[src/rtl/serial_arith_pkg.sv]
// Shared encodings for the serial add/subtract datapath and its control FSM.
package serial_arith_pkg;

    localparam logic [1:0] ST_IDLE = 2'b00;
    localparam logic [1:0] ST_LOAD = 2'b01;
    localparam logic [1:0] ST_ADD  = 2'b10;
    localparam logic [1:0] ST_FIN  = 2'b11;

    localparam logic MODE_ADD = 1'b0;
    localparam logic MODE_SUB = 1'b1;

    typedef enum logic [1:0] {
        S_IDLE = ST_IDLE,
        S_LOAD = ST_LOAD,
        S_ADD  = ST_ADD,
        S_FIN  = ST_FIN
    } state_t;

endpackage

[src/rtl/serial_fa_bit.sv]
// One-bit full adder with its carry flop; the carry is preset at the start
// of an operation (0 for add, 1 for subtract) and updated each enabled edge.
module serial_fa_bit (
    input  logic clk,
    input  logic rst_n,
    input  logic init,
    input  logic init_val,
    input  logic en,
    input  logic a,
    input  logic b,
    output logic sum,
    output logic cout,
    output logic cin_q
);

    assign sum  = a ^ b ^ cin_q;
    assign cout = (a & b) | (a & cin_q) | (b & cin_q);

    // carry register: preset on init, otherwise ripple one bit per enabled edge
    always_ff @(posedge clk or negedge rst_n) begin
        if (!rst_n)
            cin_q <= 1'b0;
        else if (init)
            cin_q <= init_val;
        else if (en)
            cin_q <= cout;
    end

endmodule

[src/rtl/serial_addsub_unit.sv]
// Bit-serial adder/subtractor: operands captured on start, processed LSB
// first over exactly WIDTH cycles, result committed only on the final bit.
module serial_addsub_unit
    import serial_arith_pkg::*;
#(
    parameter int WIDTH = 8,
    parameter int CNT_W = $clog2(WIDTH)
) (
    input  logic             clk,
    input  logic             rst_n,
    input  logic             start,
    input  logic             mode,
    input  logic             abort,
    input  logic [WIDTH-1:0] a,
    input  logic [WIDTH-1:0] b,
    output logic             busy,
    output logic             done,
    output logic [WIDTH-1:0] result,
    output logic             carry_out,
    output logic             overflow
);

    localparam logic [CNT_W-1:0] TERM = CNT_W'(WIDTH - 1);

    state_t           state, state_nxt;
    logic [CNT_W-1:0] cnt;
    logic [WIDTH-1:0] a_lat, b_lat;
    logic             mode_lat;
    logic [WIDTH-1:0] a_sr, b_sr, res_sr;
    logic [WIDTH-1:0] res_nxt;
    logic             fa_sum, fa_cout, fa_cin;
    logic             add_en;

    assign add_en  = (state == S_ADD) && !abort;
    assign res_nxt = {fa_sum, res_sr[WIDTH-1:1]};

    serial_fa_bit u_fa (
        .clk      (clk),
        .rst_n    (rst_n),
        .init     (state == S_LOAD),
        .init_val (mode_lat),
        .en       (add_en),
        .a        (a_sr[0]),
        .b        (b_sr[0]),
        .sum      (fa_sum),
        .cout     (fa_cout),
        .cin_q    (fa_cin)
    );

    // state register
    always_ff @(posedge clk or negedge rst_n) begin
        if (!rst_n)
            state <= S_IDLE;
        else
            state <= state_nxt;
    end

    // next-state and handshake outputs; abort only matters while busy
    always_comb begin
        state_nxt = state;
        busy      = 1'b0;
        done      = 1'b0;
        case (state)
            S_IDLE: begin
                if (start)
                    state_nxt = S_LOAD;
            end
            S_LOAD: begin
                busy      = 1'b1;
                state_nxt = abort ? S_IDLE : S_ADD;
            end
            S_ADD: begin
                busy = 1'b1;
                if (abort)
                    state_nxt = S_IDLE;
                else if (cnt == TERM)
                    state_nxt = S_FIN;
            end
            S_FIN: begin
                done      = 1'b1;
                state_nxt = S_IDLE;
            end
            default: state_nxt = S_IDLE;
        endcase
    end

    // operand capture, shift registers, bit counter and committed results
    always_ff @(posedge clk or negedge rst_n) begin
        if (!rst_n) begin
            a_lat     <= '0;
            b_lat     <= '0;
            mode_lat  <= MODE_ADD;
            a_sr      <= '0;
            b_sr      <= '0;
            res_sr    <= '0;
            cnt       <= '0;
            result    <= '0;
            carry_out <= 1'b0;
            overflow  <= 1'b0;
        end else begin
            case (state)
                S_IDLE: begin
                    if (start) begin
                        a_lat    <= a;
                        b_lat    <= b;
                        mode_lat <= mode;
                    end
                end
                S_LOAD: begin
                    // subtract is a + ~b + 1; the +1 comes from the carry preset
                    a_sr <= a_lat;
                    b_sr <= b_lat ^ {WIDTH{mode_lat}};
                    cnt  <= '0;
                end
                S_ADD: begin
                    if (abort) begin
                        cnt <= '0;
                    end else begin
                        a_sr   <= a_sr >> 1;
                        b_sr   <= b_sr >> 1;
                        res_sr <= res_nxt;
                        if (cnt == TERM) begin
                            cnt       <= '0;
                            result    <= res_nxt;
                            carry_out <= fa_cout;
                            overflow  <= fa_cin ^ fa_cout;
                        end else begin
                            cnt <= cnt + CNT_W'(1);
                        end
                    end
                end
                default: ;
            endcase
        end
    end

endmodule

[config.mk]
export PLATFORM = asap7
export DESIGN_NAME = serial_addsub_unit
export DESIGN_NICKNAME = d
export VERILOG_FILES = /design/src/rtl/serial_arith_pkg.sv /design/src/rtl/serial_fa_bit.sv /design/src/rtl/serial_addsub_unit.sv
export SDC_FILE = /design/constraint.sdc
export NUM_CORES = 1
export LEC_CHECK = 0
export BUFFER_PORTS_ARGS = -buffer_cell BUFx3_ASAP7_75t_R
export CAP_MARGIN = 15
export CORE_ASPECT_RATIO = 1.4
export CORE_MARGIN = 1
export CORE_UTILIZATION = 62
export CORNER = WC
export DETAILED_ROUTE_END_ITERATION = 10
export HOLD_SLACK_MARGIN = 2.0
export PLACE_DENSITY_LB_ADDON = 0.15
export SLEW_MARGIN = 20
export SYNTH_ARGS = -nofsm -noshare
export SYNTH_HDL_FRONTEND = slang
export SYNTH_SLANG_ARGS = --single-unit
[constraint.sdc]
# times in ps, capacitances in fF
create_clock -name clk -period 1000 [get_ports clk]
set_input_delay 250 -clock clk [delete_from_list [all_inputs] [get_ports clk]]
set_output_delay 250 -clock clk [all_outputs]
set_load 1 [all_outputs]
==> flow_summary.ini, run 1 <==
[place]
io_buffers = 32
dp_slack_ps = 380
hpwl_um = 420
gp_congestion = 0.518

[cts]
cts_resized = 0
cts_buffers = 5
clockRootBuffer = BUFx2
post-cts-setup-buffers = 0
cts_hold_buf = 0
clk_pin_slew_worst_paths_ps = 71
clk_path_buf_depth = 2
cts_sinks = 56
h-tree-depth = 2
clk_latency_ps = 88
cts_tree = built

[cells_and_area]
area_delta_synth_final_pct = 17.7
nets = 358
seq_area_um2 = 21.2
multi_input_area_um2 = 15.5
antenna_cells = 0
fillCellCount = 331
drive_gt1_frac = 0.226
layout_common_cells = 56 x DFFASRHQNx1, 56 x TIEHIx1, 32 x BUFx3, 31 x AO21x1, 28 x INVx1

[timing]
slew_headroom = 0.298
fmax_ghz = 1.52
finClkSkew_ps = 9.81
worst_slack_ps = 343
tns_ps = 0
rsz0062_at_grt = no
worstMarginPinSlew_ps = 225
finalSetupViolations = 0
hold_viol = 0
fin_crit_sh = 0.657
slew_viol_final = 0
min_period_ps = 657

[power]
comb_power_share = 0.374
p_seq_frac = 0.510
ir_worst_vdd_mv = 0.979
p_per_area_mw_per_mm2 = 3710
switching_share = 0.348
leakagePower_nw = 384
p_sw_w = 0.0000600
internal_power_w = 0.000112
power_frac_clock = 0.117
p_total_w = 0.000172

[drt]
drt_iter0_markers = 89
wirelength_um = 585
firstDrtPassIters = 3
vias = 2386
vias_per_cell = 5.91
ant_nets = 0
wl_per_cell_um = 1.45
drc = 0

[die]
die_area_um2 = 100
core-area_um2 = 61.5
dieHeight_um = 11.4
die_w_um = 8.74
placementRows = 34
io_pins = 33
initial_core_util = 0.642

[synthesis]
syn_inst = 254
yosys.cell_types.count = 24
yosysSeqAreaShare = 0.538
ys_seq_elements = 56
syn_area_per_cell_um2 = 0.155
synth_area_um2 = 39.4
synth_async_sr_flop_share = 1.00
synth_ff_type = DFFASRHQNx1
yosys_warnings = 1

[global_routing]
grt_pass1_wl_um = 991
grt_pass1_vias = 2239
gr-total-overflow = 0
grt_usage = 0.0745
grt_max_degree = 57

[setup_path]
cp-start-kind = register
path_class = register to primary output
worstPathRequired_ps = 750
crit_arrival_ps = 407
critical_path_peak_fanout = 19
end_kind = primary output

[min_path]
hold_path.class = register to register

[status]
status = finished clean

[flow_run]
max-cap-violations = 0
[logic make-up after synthesis]
group                      synth area share
xor gates and xnor gates             0.0407
and+or+nand+nor                       0.148
buffers and inverters                0.0680
other                               0.00111
DFF                                   0.538
AOI/OAI and AO/OA                     0.199
adders and majority gates           0.00518
[power by group through the flow]
stage                     Clock [W]  Combinational [W]  Sequential, W
after floorplan                   0          0.0000599      0.0000845
after global placement            0          0.0000626      0.0000889
after detailed placement          0          0.0000634      0.0000894
after CTS                 0.0000204          0.0000636      0.0000879
after global routing      0.0000218          0.0000676      0.0000892
final                     0.0000201          0.0000643      0.0000878
[synthesized netlist by cell type, types with 2 or more instances]
library cell | n | area (um2)
NAND2x1 | 19 | 1.66
AND3x1 | 10 | 0.875
XOR2x2 | 2 | 0.321
BUFx3 | 5 | 0.437
AO21x1 | 31 | 2.71
OR3x1 | 10 | 0.875
AOI21x1 | 10 | 1.17
OAI21x1 | 9 | 1.05
OA21x2 | 18 | 1.84
INVx1 | 28 | 1.22
XNOR2x2 | 8 | 1.28
NOR2x1 | 20 | 1.75
BUFx6f | 3 | 0.437
DFFASRHQNx1 | 56 | 21.2
AO32x1 | 7 | 0.816
AO22x1 | 2 | 0.262
AND2x2 | 2 | 0.175
BUFx2 | 8 | 0.583
[critical path, cell delays in order (launching register included)]
cell,delay [ps]
DFFASRHQNx1,189
XOR2x2,97
BUFx3,35
[registers in the layout, indices dropped and copies added (netlist names)]
name        cells
b_lat           8
overflow        1
u_fa.cin_q      1
mode_lat        1
carry_out       1
res_sr          7
result          8
state           2
a_lat           8
b_sr            8
a_sr            8
cnt             3
[final cells by class]
type                            instances  area share
Clock buffer                            5     0.00785
Clock inverter                          2     0.00314
Inverter                               28      0.0264
Multi-Input combinational cell        153       0.334
Sequential cell                        56       0.457
Tap cell                               68      0.0427
Tie cell                               56      0.0528
Timing Repair Buffer                   36      0.0760
[metrics by stage]
| stage | hold slack, ps | utilization | cell area [um2] | std cells |
|---|---|---|---|---|
| after detailed placement | 84.6 | 0.737 | 45.3 | 395 |
| after global routing | 84.5 | 0.755 | 46.4 | 404 |
| final | 81.1 | 0.755 | 46.4 | 404 |
| after global placement | 83.0 | 0.737 | 45.3 | 395 |
| after floorplan | 78.9 | - | 41.8 | 309 |
| after CTS | 82.0 | 0.745 | 45.8 | 402 |
[path summary, 6_finish.rpt]
kind	depth (start not counted)	slack (ps)	startpoint	to
max	2	343	state[0]$_DFFE_PN0P_	busy
min	1	81	b_sr[2]$_DFFE_PN0P_	b_sr[2]$_DFFE_PN0P_
max reg2reg	4	372	state[1]$_DFFE_PN0P_	a_sr[4]$_DFFE_PN0P_
min reg2reg	1	81	b_sr[2]$_DFFE_PN0P_	b_sr[2]$_DFFE_PN0P_
max in group asynchronous	3	735	rst_n	b_lat[3]$_DFFE_PN0P_
min in group asynchronous	1	141	rst_n	res_sr[1]$_DFFE_PN0P_
[routing by layer]
metal / track usage / up-vias / part of all wire / routed length (um)
M7: 0 / - / 0 / 0
M6: 0 / 0 / 0 / 0
M5: 0.0232 / 0 / 0.029 / 17
M4: 0.0250 / 16 / 0.074 / 43
M3: 0.157 / 104 / 0.53 / 312
M2: 0.160 / 1329 / 0.36 / 211
M1: - / 937 / - / -
No activity file was read; power rests on OpenSTA's default activity.
==> run 2: changes to the inputs <==
--- a/config.mk
+++ b/config.mk
@@ -9,7 +9,7 @@
 export CAP_MARGIN = 15
 export CORE_ASPECT_RATIO = 1.4
 export CORE_MARGIN = 1
-export CORE_UTILIZATION = 62
+export CORE_UTILIZATION = 59
 export CORNER = WC
 export DETAILED_ROUTE_END_ITERATION = 10
 export HOLD_SLACK_MARGIN = 2.0
==> constraint.sdc (replaced) <==
# times in ps, capacitances in fF
create_clock -name clk -period 650 [get_ports clk]
set_input_delay 162.5 -clock clk [delete_from_list [all_inputs] [get_ports clk]]
set_output_delay 162.5 -clock clk [all_outputs]
set_load 1 [all_outputs]
==> run 2 against run 1 <==
Die area is 4.0% higher. Final cell count is 2.2% higher. Design area is 1.2% higher. Global-route usage is 0.079 points lower. Via count stayed put. Sequential power is 51% higher. Setup slack worse by 270 ps. Clock power is 62% higher. Hold slack worse by 26 ps. Non-clock buffer count is 6 higher. Critical endpoint unchanged. Largest cell class unchanged.
==> flow_summary.ini, run 2 (synthesized netlist as in run 1, its figures left out) <==
[die]
initial_core_util = 0.609
dieHeight_um = 11.7
die_w_um = 8.91
core-area_um2 = 64.8
io_pins = 33
die_area_um2 = 104
placementRows = 35

[place]
io_buffers = 32
place_inst = 403
hpwl_um = 421
dp_slack_ps = 139
gp_congestion = 0.508

[drt]
ant_nets = 0
drt_iter0_markers = 66
drc = 0
wirelength_um = 573
route.m3.wl_um = 292
vias = 2386
firstDrtPassIters = 2
m2_length_um = 219
wl_per_cell_um = 1.39
vias_per_cell = 5.78
wl_m4_um = 43

[cells_and_area]
antenna_cells = 0
nets = 364
layout_common_cells = 56 x DFFASRHQNx1, 56 x TIEHIx1, 32 x BUFx3, 31 x AO21x1, 28 x INVx1
area_delta_synth_final_pct = 19.1
drive_gt1_frac = 0.242
fillCellCount = 353
final_util = 0.725
fin_cells = 413

[setup_path]
cp-start-kind = register
worst-path-buf-inv = 2
cp_slowest_stage_delay_ps = 153
path_cells = BUFx2, XOR2x2, BUFx3
reg2reg_slack_ps = 126
end_kind = primary output
crit_arrival_ps = 412
slowest_stage = DFFASRHQNx1
rr_startpoint = state[1]$_DFFE_PN0P_
path_class = register to primary output
worst_path_dominant_cell_family = flip-flops
r2r_cells = 4
worstReg2RegEnd = res_sr[4]$_DFFE_PN0P_
worstPathRequired_ps = 488
critical_path_peak_fanout = 9

[timing]
fmax_ghz = 1.74
finClkSkew_ps = 10.3
slew_viol_final = 0
rsz0062_at_grt = no
fin_crit_sh = 0.883
worst_slack_ps = 75.9
fin_hold_ws_ps = 55.0
worstMarginPinSlew_ps = 230
finalSetupViolations = 0
hold_viol = 0
tns_ps = 0
slew_headroom = 0.282
min_period_ps = 574

[global_routing]
grtUsagem3 = 0.147
grt_pass1_vias = 2354
grt_usage = 0.0737
grtUsagem4 = 0.0250
busiest_layer = M2
grt_pass1_wl_mm = 1.02
gr-total-overflow = 0
grt_max_degree = 57
use_m2 = 0.168

[cts]
clk_path_buf_depth = 2
clk_pin_slew_worst_paths_ps = 77
clk_latency_ps = 89
post-cts-setup-buffers = 0
cts_hold_buf = 0
cts_tree = built
clockRootBuffer = BUFx2
cts_resized = 0
cts_sinks = 56
h-tree-depth = 2
cts_buffers = 5

[status]
status = finished clean

[power]
leakagePower_nw = 394
p_per_area_mw_per_mm2 = 5650
ir_worst_vdd_mv = 1.47

[flow_run]
max-cap-violations = 0

[min_path]
hold_path.class = primary input to asynchronous set/reset pin
## run 2: changes by cell type in the layout (fill, tap and decap cells not counted)
cell | previous run | this run
BUFx2 | 7 | 11
BUFx4f | 0 | 2
BUFx12 | 0 | 1
BUFx16f | 1 | 0
INVx3 | 2 | 3
## run 2: per-layer routing
layer / vias up / share of wire
M2: 1318 / 0.38
M3: 100 / 0.51
M6: 0 / 0
M7: - / 0
M1: 950 / -
M5: 0 / 0.031
M4: 18 / 0.075
## run 2: worst max path at each step
| stage | from | endpoint | slack (ps) | cells past startpoint |
|---|---|---|---|---|
| 4_1_cts | state[1]$_DFFE_PN0P_ | busy | 75 | 3 |
| 6_report | state[1]$_DFFE_PN0P_ | busy | 76 | 3 |
| 2_1_floorplan | abort | cnt[1]$_DFFE_PN0P_ | 263 | 5 |
| 3_3_place_gp | state[1]$_DFFE_PN0P_ | res_sr[3]$_DFFE_PN0P_ | 152 | 4 |
| 3_5_place_dp | state[1]$_DFFE_PN0P_ | res_sr[4]$_DFFE_PN0P_ | 139 | 4 |
| 5_1_grt | state[1]$_DFFE_PN0P_ | busy | 61 | 3 |
## run 2: worst reg2reg max path, stage delays in order, from the launching register on
cell,delay [ps]
DFFASRHQNx1,153
INVx1,96
AND3x2,114
BUFx2,86
OA21x2,52
## run 2: final cells by class
class                   count  area, um2  area share
repair buffers             42       3.97      0.0844
tie cells                  56       2.45      0.0521
clock buffers               5      0.365     0.00776
clock inverters             3      0.219     0.00466
well taps                  70       2.04      0.0435
inverters                  28       1.22      0.0261
flip-flops and latches     56       21.2       0.452
multi-input cells         153       15.5       0.330
## run 2: power by group
part           switching, W  internal [W]   total, W
Sequential        0.0000224      0.000111   0.000133
Clock             0.0000246    0.00000800  0.0000326
Combinational     0.0000452     0.0000545  0.0000999
Total             0.0000922      0.000173   0.000266
## run 2: stage by stage
stage / total power [W] / cell area (um2)
final: 0.000266 / 47.0
after global routing: 0.000276 / 47.0
after CTS: 0.000266 / 46.5
after detailed placement: 0.000235 / 45.9
after global placement: 0.000233 / 45.7
after floorplan: 0.000222 / 41.8
